## src/rtl/dyn_display_scanner.sv

```systemverilog
`timescale 1ns/1ps
`default_nettype none
// ============================================================================
// Module      : dyn_display_scanner
// Description : Parametrised 7-segment dynamic-display scanner with per-slot
//               anti-ghost blanking, PWM brightness, per-digit enable and a
//               tear-free frame-boundary shadow-update handshake.
// Revision    : 1.0 - initial release
// ============================================================================
module dyn_display_scanner #(
    parameter int NUM_DIGITS      = 4,
    parameter int SEG_WIDTH       = 8,
    parameter int SCAN_COUNT      = 50000,
    parameter int BLANK_CYCLES    = 16,
    parameter int BRIGHT_WIDTH    = 4,
    parameter int GATE_ACTIVE_LOW = 1
) (
    input  logic                             clk,
    input  logic                             rst,
    input  logic [NUM_DIGITS*SEG_WIDTH-1:0]  segIn,
    input  logic [NUM_DIGITS-1:0]            digitEn,
    input  logic [BRIGHT_WIDTH-1:0]          brightness,
    input  logic                             updReq,
    output logic                             updAck,
    output logic [SEG_WIDTH-1:0]             segOut,
    output logic [NUM_DIGITS-1:0]            gateOut,
    output logic                             frameTick,
    output logic [$clog2(NUM_DIGITS)-1:0]    curDigit
);

    localparam int c_CNT_W = $clog2(SCAN_COUNT);
    localparam int c_DIG_W = $clog2(NUM_DIGITS);
    localparam int c_PWM_W = (c_CNT_W > BRIGHT_WIDTH) ? c_CNT_W : BRIGHT_WIDTH;

    localparam logic [c_CNT_W-1:0]    c_SLOT_LAST = c_CNT_W'(SCAN_COUNT - 1);
    localparam logic [c_CNT_W-1:0]    c_BLANK     = c_CNT_W'(BLANK_CYCLES);
    localparam logic [c_DIG_W-1:0]    c_DIG_LAST  = c_DIG_W'(NUM_DIGITS - 1);
    localparam logic [c_PWM_W-1:0]    c_PWM_OFS   = c_PWM_W'(BLANK_CYCLES);
    localparam logic [NUM_DIGITS-1:0] c_ONE_HOT0  = NUM_DIGITS'(1);
    localparam logic [NUM_DIGITS-1:0] c_GATE_OFF  =
        (GATE_ACTIVE_LOW != 0) ? {NUM_DIGITS{1'b1}} : {NUM_DIGITS{1'b0}};

    logic [c_CNT_W-1:0]                         r_slotCnt;
    logic [c_DIG_W-1:0]                         r_digitIdx;
    logic [NUM_DIGITS-1:0][SEG_WIDTH-1:0]       r_shSeg;
    logic [NUM_DIGITS-1:0]                      r_shEn;
    logic [BRIGHT_WIDTH-1:0]                    r_shBright;

    logic                                       w_slotLast;
    logic                                       w_digitLast;
    logic                                       w_frameEnd;
    logic                                       w_phaseOn;
    logic [c_PWM_W-1:0]                         w_pwmDiff;
    logic [BRIGHT_WIDTH-1:0]                    w_pwm;
    logic                                       w_gateOn;
    logic [NUM_DIGITS-1:0]                      w_gateNext;
    logic [SEG_WIDTH-1:0]                       w_segNext;

    assign w_slotLast  = (r_slotCnt == c_SLOT_LAST);
    assign w_digitLast = (r_digitIdx == c_DIG_LAST);
    assign w_frameEnd  = w_slotLast && w_digitLast;

    // Slot / digit counters: a disabled digit still consumes its full slot.
    always_ff @(posedge clk or negedge rst) begin
        if (!rst) begin
            r_slotCnt  <= '0;
            r_digitIdx <= '0;
        end else if (w_slotLast) begin
            r_slotCnt  <= '0;
            r_digitIdx <= w_digitLast ? '0 : r_digitIdx + c_DIG_W'(1);
        end else begin
            r_slotCnt  <= r_slotCnt + c_CNT_W'(1);
        end
    end

    // Shadow registers only ever change on the frame boundary (tear-free).
    always_ff @(posedge clk or negedge rst) begin
        if (!rst) begin
            r_shSeg    <= '0;
            r_shEn     <= '0;
            r_shBright <= '0;
        end else if (w_frameEnd && updReq) begin
            r_shSeg    <= segIn;
            r_shEn     <= digitEn;
            r_shBright <= brightness;
        end
    end

    // The PWM difference is only consumed when the ON phase gates it, so the
    // wrap of the subtraction during BLANK is never observed.
    assign w_phaseOn = (r_slotCnt >= c_BLANK);
    assign w_pwmDiff = c_PWM_W'(r_slotCnt) - c_PWM_OFS;
    assign w_pwm     = w_pwmDiff[BRIGHT_WIDTH-1:0];

    assign w_gateOn   = w_phaseOn && r_shEn[r_digitIdx] && (w_pwm < r_shBright);
    assign w_gateNext = w_gateOn ? (c_ONE_HOT0 << r_digitIdx) : '0;
    assign w_segNext  = w_gateOn ? r_shSeg[r_digitIdx] : '0;

    always_ff @(posedge clk or negedge rst) begin
        if (!rst) begin
            segOut    <= '0;
            gateOut   <= c_GATE_OFF;
            frameTick <= 1'b0;
            updAck    <= 1'b0;
            curDigit  <= '0;
        end else begin
            segOut    <= w_segNext;
            gateOut   <= w_gateNext ^ c_GATE_OFF;
            frameTick <= w_frameEnd;
            updAck    <= w_frameEnd && updReq;
            curDigit  <= r_digitIdx;
        end
    end

endmodule
`default_nettype wire

```

## config.mk

```make
export PLATFORM = ihp-sg13g2
export DESIGN_NAME = dyn_display_scanner
export DESIGN_NICKNAME = d
export VERILOG_FILES = /design/src/rtl/dyn_display_scanner.sv
export SDC_FILE = /design/constraint.sdc
export NUM_CORES = 1
export LEC_CHECK = 0
export BUFFER_PORTS_ARGS = -buffer_cell sg13g2_buf_2
export CORE_MARGIN = 20
export CORE_UTILIZATION = 44
export CTS_CLUSTER_DIAMETER = 200
export DETAILED_ROUTE_END_ITERATION = 10
export PLACE_DENSITY_LB_ADDON = 0.15
export SYNTH_ARGS = -nofsm -noshare
export SYNTH_HDL_FRONTEND = slang
export SYNTH_SLANG_ARGS = --single-unit
```

## constraint.sdc

```tcl
create_clock -name clk -period 2.1 [get_ports clk]
set_input_delay 0.525 -clock clk [delete_from_list [all_inputs] [get_ports clk]]
set_output_delay 0.525 -clock clk [all_outputs]
set_load 0.02 [all_outputs]
```

==> results of run 1 <==
cell usage in the layout, fill, tap and decap left out:
| cell type | synthesis | routed |
|---|---|---|
| nor2_1 | 6 | 6 |
| nand2_1 | 13 | 13 |
| dfrbpq_1 | 74 | 74 |
| mux2_1 | 39 | 39 |
| nand3_1 | 6 | 6 |
| mux2_2 | 1 | 1 |
| xor2_1 | 5 | 5 |
| nor3_1 | 15 | 15 |
| mux4_1 | 9 | 9 |
| a21o_1 | 1 | 1 |
| nor4_2 | 1 | 1 |
| or3_1 | 2 | 2 |
| and4_2 | 1 | 1 |
| o21ai_1 | 2 | 2 |
| and2_1 | 3 | 3 |
| buf_2 | 3 | 60 |
| a221oi_1 | 1 | 1 |
| nor2b_1 | 6 | 6 |
| nand4_1 | 4 | 4 |
| or2_1 | 1 | 1 |
| and4_1 | 3 | 3 |
| nand2b_1 | 2 | 2 |
| buf_8 | 1 | 16 |
| nor3_2 | 1 | 1 |
| a22oi_1 | 1 | 1 |
| a21oi_1 | 1 | 1 |
| nor4_1 | 5 | 5 |
| buf_1 | 3 | 25 |
| buf_4 | 1 | 1 |
| inv_1 | 13 | 19 |
| xnor2_1 | 10 | 10 |
power by group:
| part | total (mW) | internal, mW | switching (mW) |
|---|---|---|---|
| combinational | 0.0490 | 0.0229 | 0.0261 |
| clock | 0.943 | 0.582 | 0.360 |
| sequential | 1.90 | 1.90 | 0 |
| total | 2.89 | 2.50 | 0.386 |
through the flow:
step,cell area (sq um),hold slack (ns),power [mW]
after floorplan,5980,0.191,1.92
after global placement,6430,0.281,1.97
after detailed placement,6430,0.284,1.97
after CTS,6860,0.293,2.91
after global routing,6860,0.306,2.97
final,6860,0.287,2.89
flip-flops by register name, summed over array words and instances (netlist names):
signal and cells:
r_shSeg 32, r_slotCnt 16, segOut 8, gateOut 4, r_shBright 4, r_shEn 4, curDigit 2, r_digitIdx 2
frameTick 1, updAck 1
worst min path at each step:
stage | to | slack [ns] | cells past startpoint
final | r_slotCnt[10]$_DFF_PN0_ | 0.29 | 1
after global routing | r_slotCnt[10]$_DFF_PN0_ | 0.31 | 1
after CTS | r_slotCnt[10]$_DFF_PN0_ | 0.29 | 1
after detailed placement | r_slotCnt[10]$_DFF_PN0_ | 0.28 | 1
after global placement | r_slotCnt[10]$_DFF_PN0_ | 0.28 | 1
after floorplan | curDigit[0]$_DFF_PN0_ | 0.19 | 0
final cells by class:
class                      instances  area, sq um
sequential                        74         3630
clock buffer                      17          392
fill                             725         6310
multi-input combinational        139         2010
clock inverter                     6         32.7
inverter                          13         70.8
timing repair buffer              85          726
kinds of logic after synthesis:
group | share of synthesized area (%)
AO/OA/AOI/OAI | 1.09
AND/OR/NAND/NOR | 11.0
multiplexers | 17.9
buffers and inverters | 5.68
XOR/XNOR | 3.64
flip-flops | 60.7
critical path: stages (launching register included):
cell	delay, ns
dfrbpq_1	0.23
nor4_2	0.18
and4_2	0.24
and2_1	0.19
buf_2	0.17
buf_2	0.17
mux2_1	0.18
routing by layer:
layer	wire [um]	vias up
Metal5	0	-
Metal4	33	0
Metal3	4300	8
Metal2	5170	898
Metal1	-	1099
cells in the mapped netlist:
master    instances  area (sq um)
nor4_1            5          54.4
or3_1             2          25.4
nand3_1           6          54.4
buf_4             1          14.5
nor2b_1           6          54.4
nand2b_1          2          18.1
and4_2            1          16.3
dfrbpq_1         74          3630
and2_1            3          27.2
a21o_1            1          12.7
xor2_1            5          72.6
o21ai_1           2          18.1
a21oi_1           1          9.07
mux2_2            1          20.0
buf_2             3          27.2
nor3_2            1          16.3
buf_8             1          23.6
nor2_1            6          43.5
buf_1             3          21.8
mux4_1            9           343
buf_16            4           181
mux2_1           39           708
nand4_1           4          43.5
xnor2_1          10           145
nand2_1          13          94.3
or2_1             1          9.07
nor3_1           15           136
a221oi_1          1          14.5
inv_1            13          70.8
nor4_2            1          21.8
a22oi_1           1          10.8
and4_1            3          43.5
==> metrics, run 1 <==
Core Box Area 0.0132 sq mm; largest net degree at the start of global routing 17; status finished with violations; Total GRT Usage 5.67%; pins over their fanout limit 1; Initial DRC Count 113; router iterations before antenna repair 4; critical path required time 2.32 ns; CP Launch Type register; Die H 157 um; Max Cap Viol 0; vias per inst 6.00; fin util 52.1%; Fmax 0.678 GHz; initial antenna violation count 0; GR Util Metal4 0%; IO Pins 59; # rows 30; vias in the first global route 2268; Final Hold Fails 0; Post-Layout Cell Count 334; flops & latches, synth 74; r2r startpoint r_slotCnt[4]$_DFF_PN0_; RSZ-0062 raised after global routing false; Setup Fix Bufs, Post-CTS 0; grt Metal2 use 14.5%; antenna-violating nets left 0; ratio of cells with drive above 1 in the final layout 24.3%; diode count 0; die width 157 um; CTS H-tree lvls 4; Slew Limit Headroom 88.3%; HP Start r_slotCnt[10]$_DFF_PN0_; Vias 2005; GRT busiest layer Metal2; # DRC 0; Post-Place Worst Slack 0.545 ns; CTS sink count 74; min cycle time layout 1.48 ns; Max FO, Critical Path 8; syn avg cell area 25.1 sq um; CTS Buf Count 17; Static Leak 433 nW; # hold bufs at CTS 0; Hold Crit Class register to register; reg-to-reg slack, setup 0.62 ns; Longest Clk Path Bufs 2; register area share after synthesis 60.7%; drt wl/cell 28.5 um; number of cells on the worst reg-to-reg path 6; n_taps 0; Unique masters post-synth 32; routing usage on Metal3 8.86%; failing checks max-fanout violations; initial cell density of the core 45.4%; GPL Wtd Cong 0.510; RR Endpoint r_shSeg[18]$_DFFE_PN0P_; placed cell count 311; final setup margin 0.625 ns; DIE AREA 0.0245 sq mm; IO Port Bufs 58; Setup CP Type register to register; Critical Path End r_shSeg[18]$_DFFE_PN0P_; Syn Nets 281; Skew-Pair Late Insertion Delay 0.34 ns; post-DP HPWL 7280 um; peak supply drop 0.00687 V; Post-Route WL 9500 um; Post-Syn Area 0.00598 sq mm; # nets final 373; CTS resizes 0; area grow syn2layout 14.8%; Tightest Pin Transition 0.293 ns; Pins Over Slew Limit 0; clk root buf buf_4; final setup vio count 0; Syn Inst Count 238; clock slew at reported path FFs 0.03 ns; final worst clock skew 0.00337 ns; worst setup path start r_slotCnt[4]$_DFF_PN0_; P per Cell Area 421 mW/mm^2; first-pass GRT wire length 15000 um; WP data arrival 1.69 ns; CP Capture Type register; Syn. warnings 1; TNS Setup 0 ns; Overflow after GRT 0; period utilization 70.3%; CTS tree built
Power figures use the tool's default switching activity.
==> run 2: changes to the inputs <==
--- a/config.mk
+++ b/config.mk
@@ -5,6 +5,7 @@
 export SDC_FILE = /design/constraint.sdc
 export NUM_CORES = 1
 export LEC_CHECK = 0
+export ABC_AREA = 1
 export BUFFER_PORTS_ARGS = -buffer_cell sg13g2_buf_2
 export CORE_MARGIN = 20
 export CORE_UTILIZATION = 44
==> constraint.sdc (replaced) <==
create_clock -name clk -period 1.4 [get_ports clk]
set_input_delay 0.35 -clock clk [delete_from_list [all_inputs] [get_ports clk]]
set_output_delay 0.35 -clock clk [all_outputs]
set_load 0.02 [all_outputs]
==> run 2 against run 1 <==
The run still ends with max-fanout violations unresolved. Count of clock-buffer cells in the layout unchanged. Synthesized area decreased by 6.9%. Critical path depth increased by 3. Combinational power increased by 59%.
==> metrics, run 2 <==
CTS Buf Count 17; Die H 152 um; Pins Over Slew Limit 0; Total GRT Usage 5.80%; Initial DRC Count 104; Unique masters post-synth 23; peak supply drop 0.0104 V; CTS tree built; die width 152 um; diode count 0; initial cell density of the core 45.4%; # rows 29; clock slew at reported path FFs 0.03 ns; status finished with violations; flops & latches, synth 74; max FFs per register 32; DIE AREA 0.0232 sq mm; Static Leak 374 nW; CTS H-tree lvls 4; commonest cells after routing, fill and taps aside dfrbpq_1 (69), buf_2 (60), mux2_1 (40), buf_1 (34), inv_1 (26); critical path required time 1.62 ns; WP data arrival 1.56 ns; min cycle time layout 1.34 ns; Compound-Gate Fraction of Synth Area 5.86%; n_taps 0; P per Cell Area 632 mW/mm^2; Synth area leaders dfrbpq_1 (65%), mux2_1 (13%), a22oi_1 (3.9%), inv_1 (2.0%), nor2_1 (1.8%); Top Registers r_shSeg x32, r_slotCnt x16, segOut x8; placed cell count 330; syn avg cell area 23.0 sq um; ys flop type dfrbpq_1; Setup CP Type register to register; multiplexer share of the synthesized area 13.0%; count leader, synth dfrbpq_1; register area share after synthesis 65.2%; largest net degree at the start of global routing 17; failing checks max-fanout violations; clk root buf buf_4; Hold Crit Class input pin to register; Tightest Pin Transition 0.246 ns; Longest Clk Path Bufs 2; period utilization 95.8%; antenna-violating nets left 0; CP Launch Type register; Fmax 0.745 GHz; Max FO, Critical Path 3; Core Box Area 0.0123 sq mm; Biggest register r_shSeg; # nets final 400; final setup margin 0.0582 ns; pins over their fanout limit 1; largest family of logic cells by synthesized area multiplexers; Total Power 4.34 mW; first-pass GRT wire length 14800 um; CP Capture Type register; IO Pins 59; RSZ-0062 raised after global routing true; Slew Limit Headroom 90.2%; XOR/XNOR Fraction of Synth Area 2.61%; fraction of the mapped netlist area in simple logic gates 9.66%; Hold Slack 0.188 ns; initial antenna violation count 0; Final Hold Fails 0; area grow syn2layout 23.5%; Synth top area share 65.2%; Vias 2069; Post-Syn Area 0.00556 sq mm; Max Cap Viol 0; final worst clock skew 0.00604 ns; GPL Wtd Cong 0.523; final setup vio count 0; ratio of cells with drive above 1 in the final layout 27.7%; Skew-Pair Late Insertion Delay 0.33 ns; Overflow after GRT 0; Syn. warnings 1; IO Port Bufs 58; Post-Route WL 9490 um; # DRC 0; CTS sink count 74; layout filler cell count 670; vias per inst 5.73; post-DP HPWL 7270 um; Syn Nets 285; Syn Inst Count 242; Post-Place Worst Slack 0.0449 ns; most common cell after layout, fill and taps aside dfrbpq_1; most area-hungry cell type in the Yosys netlist dfrbpq_1; # hold bufs at CTS 0; drt wl/cell 26.3 um; router iterations before antenna repair 4; commonest cells in the synthesized netlist dfrbpq_1 (74), mux2_1 (40), a22oi_1 (20), inv_1 (20), nor2_1 (14); vias in the first global route 2316; Post-Layout Cell Count 361
run 2: cell count changes in the layout (fill, tap and decap cells not counted), moves of 7 or more:
cell     change
nand2_1      -8
inv_1        +7
a21oi_1     +10
a22oi_1     +19
nor3_1       -8
buf_1        +9
nor2_1       +8
mux4_1       -9
run 2: metrics by stage:
stage / instance area (sq um) / setup TNS, ns / utilization [%]
finish: 6870 / 0 / 56.0
global route: 6870 / -0.290 / 56.0
CTS: 6760 / 0 / 55.1
detailed placement: 6330 / 0 / 51.6
global placement: 6330 / 0 / 51.6
floorplan: 5560 / 0 / -
run 2: layout make-up:
cell class	count	area [sq um]	area share [%]
Sequential cell	74	3630	52.9
Multi-Input combinational cell	139	1750	25.4
Timing Repair Buffer	102	934	13.6
Clock buffer	17	392	5.71
Inverter	23	131	1.90
Clock inverter	6	32.7	0.475
run 2: kinds of logic after synthesis:
kind of cell,count (synthesis)
flops,74
simple gates,57
mux,40
compound gates,32
buf+inv,29
xor+xnor,10
run 2: path summary, 6_finish.rpt:
path	endpoint	slack (ns)	startpoint	cells past startpoint
worst max-delay path	r_slotCnt[15]$_DFF_PN0_	0.06	r_slotCnt[0]$_DFF_PN0_	9
max in group asynchronous	r_shSeg[25]$_DFFE_PN0P_	0.73	rst	3
worst min register to register	curDigit[1]$_DFF_PN0_	0.29	r_digitIdx[1]$_DFFE_PN0P_	0
worst min-delay path	updAck$_DFF_PN0_	0.19	updReq	2
worst max register to register	r_slotCnt[15]$_DFF_PN0_	0.06	r_slotCnt[0]$_DFF_PN0_	9
min in group asynchronous	curDigit[0]$_DFF_PN0_	0.23	rst	1
run 2: worst max-delay path, cell delays in order, from the launching register on:
cell,delay (ns)
dfrbpq_2,0.19
nand2_2,0.07
nor3_2,0.13
nand4_1,0.19
nor3_2,0.16
nand3_1,0.17
nor3_2,0.15
nand3_1,0.09
nand2_1,0.04
nor2_1,0.04
run 2: per-layer routing:
| layer | part of all wire, % | track usage, % | routed length [um] | up-vias |
|---|---|---|---|---|
| Metal5 | 0 | 0 | 0 | - |
| Metal1 | - | - | - | 1143 |
| Metal3 | 46 | 9.69 | 4360 | 25 |
| Metal2 | 53 | 14.0 | 5010 | 901 |
| Metal4 | 1.3 | 0 | 120 | 0 |
run 2: timing repair:
item / 4_1_cts / 5_1_grt
setup buffers: 0 / 8
resized for setup: 0 / 10
endpoints found under the hold margin: 0 / 0
endpoints found under the setup margin: 0 / 32
run 2: where the power goes:
part,switching (mW),internal (mW),total (mW)
logic,0.0400,0.0379,0.0779
registers,0,2.85,2.85
clock network,0.544,0.873,1.42
total,0.584,3.76,4.34
==> run 3: changes to the inputs <==
--- a/config.mk
+++ b/config.mk
@@ -9,8 +9,8 @@
 export BUFFER_PORTS_ARGS = -buffer_cell sg13g2_buf_2
 export CORE_MARGIN = 20
 export CORE_UTILIZATION = 44
-export CTS_CLUSTER_DIAMETER = 200
 export DETAILED_ROUTE_END_ITERATION = 10
+export GPL_TIMING_DRIVEN = 0
 export PLACE_DENSITY_LB_ADDON = 0.15
 export SYNTH_ARGS = -nofsm -noshare
 export SYNTH_HDL_FRONTEND = slang
==> run 3 against run 2 <==
Total power decreased by 0.20%. Sequential share of layout area decreased by 0.49 points. Cell area increased by 1.0%. Combinational power decreased by 5.9%. The run still ends with max-fanout violations unresolved. Clock power about the same. Count of clock-buffer cells in the layout unchanged. Setup slack improved by 0.0069 ns. Register-to-register slack about the same.
==> metrics, run 3 (synthesis results as in run 2) <==
Final Instance Area 0.00694 sq mm; period utilization 95.4%; initial cell density of the core 45.4%; CP Capture Type register; max FFs per register 32; commonest cells after routing, fill and taps aside dfrbpq_1 (67), buf_2 (62), mux2_1 (40), buf_1 (32), inv_1 (25); # DRC 0; Skew-Pair Late Insertion Delay 0.34 ns; final worst clock skew 0.00661 ns; Biggest register r_shSeg; Die H 152 um; IO Pins 59; router iterations before antenna repair 4; CTS Buf Count 17; antenna-violating nets left 0; initial antenna violation count 0; # rows 29; clk root buf buf_4; final setup margin 0.0651 ns; DRT Metal2 WL 5450 um; Core Box Area 0.0123 sq mm; sequential cell area 0.00364 sq mm; CP Launch Type register; largest net degree at the start of global routing 17; Sw Ratio 13.4%; Tightest Pin Transition 0.253 ns; critical path required time 1.62 ns; GPL Wtd Cong 0.520; pins over their fanout limit 1; clock slew at reported path FFs 0.03 ns; WP data arrival 1.55 ns; Initial DRC Count 55; n_taps 0; area grow syn2layout 24.8%; Setup CP Type register to register; Metal3 WL post-DR 4470 um; CTS tree built; drt wl/cell 27.4 um; Fmax 0.749 GHz; DIE AREA 0.0232 sq mm; P per Cell Area 625 mW/mm^2; Vias 2130; Static Leak 372 nW; min cycle time layout 1.33 ns; Post-Route WL 10000 um; area of the multi-input gates 0.00177 sq mm; Hold Crit Class input pin to register; vias in the first global route 2363; Slew Limit Headroom 89.9%; die width 152 um; DP Area 0.00624 sq mm; Pins Over Slew Limit 0; Top Registers r_shSeg x32, r_slotCnt x16, segOut x8; status finished with violations; final setup vio count 0; Total GRT Usage 6.09%; vias per inst 5.84; Int Pwr 3.76 mW; # nets final 404; Max FO, Critical Path 3; CTS sink count 74; Metal4 wire length 92 um; Longest Clk Path Bufs 2; # hold bufs at CTS 0; most common cell after layout, fill and taps aside dfrbpq_1; RSZ-0062 raised after global routing true; part of the power in registers 65.7%; layout filler cell count 661; Max Cap Viol 0; Hold Slack 0.186 ns; Final Hold Fails 0; IO Port Bufs 58; Post-Place Worst Slack -0.251 ns; post-DP HPWL 7530 um; diode count 0; CTS H-tree lvls 4; ratio of cells with drive above 1 in the final layout 31.2%; clock share of power 32.6%; first-pass GRT wire length 15600 um; peak supply drop 0.00989 V; failing checks max-fanout violations; Comb pwr share 1.7%; Overflow after GRT 0; total net switching power 579 uW
-- run 3: repair_timing --
| action | CTS | global route |
|---|---|---|
| setup endpoints to repair | 47 | 45 |
| resized for setup | 20 | 14 |
| endpoints found under the hold margin | 0 | 0 |
| setup buffers | 8 | 13 |
| pin swaps | 5 | 13 |
-- run 3: worst max-delay path: stages, from the launching register on --
cell and delay [ns]:
dfrbpq_2 0.19, nand2_2 0.06, nor3_2 0.12, nand4_1 0.17, nor3_2 0.16, nand3_1 0.17, nor3_2 0.16, nand3_1 0.11
nand2_1 0.06, nor2_2 0.03
-- run 3: power groups by stage --
stage	logic (mW)	registers, mW	clock network (mW)
global route	0.0802	2.85	1.52
CTS	0.0742	2.84	1.44
detailed placement	0.0740	2.87	0
global placement	0.0645	2.88	0
floorplan	0.0000242	2.88	0
finish	0.0733	2.85	1.41
-- run 3: cell type report --
| cell class | count | area share, % |
|---|---|---|
| plain buffers | 6 | 1.10 |
| clock buffers | 17 | 5.65 |
| clock inverters | 6 | 0.471 |
| inverters | 23 | 1.91 |
| multi-input cells | 139 | 25.5 |
| flip-flops and latches | 74 | 52.4 |
| repair buffers | 100 | 13.0 |
-- run 3: layer usage --
layer	part of all wire [%]	global-route usage, %	vias to the layer above
Metal3	45	9.81	20
Metal1	-	-	1153
Metal2	54	15.1	957
Metal4	0.92	0	0
Metal5	0	0	-
-- run 3: metrics by stage --
step / cells / TNS, ns / power, mW / utilization (%)
final: 365 / 0 / 4.33 / 56.6
after global routing: 365 / -0.139 / 4.45 / 56.6
after CTS: 352 / 0 / 4.36 / 55.4
after detailed placement: 321 / -9.68 / 2.95 / 50.9
after global placement: 300 / -7.44 / 2.94 / 49.7
after floorplan: 242 / 0 / 2.88 / -
-- run 3: path summary, 6_finish.rpt --
check,end,from,slack (ns),cells after the start
min in group asynchronous,r_slotCnt[6]$_DFF_PN0_,rst,0.38,2
max in group asynchronous,r_shSeg[9]$_DFFE_PN0P_,rst,0.58,4
worst max-delay path,r_slotCnt[15]$_DFF_PN0_,r_slotCnt[1]$_DFF_PN0_,0.07,9
worst min register to register,curDigit[1]$_DFF_PN0_,r_digitIdx[1]$_DFFE_PN0P_,0.26,0
worst min-delay path,updAck$_DFF_PN0_,updReq,0.19,2
worst max register to register,r_slotCnt[15]$_DFF_PN0_,r_slotCnt[1]$_DFF_PN0_,0.07,9
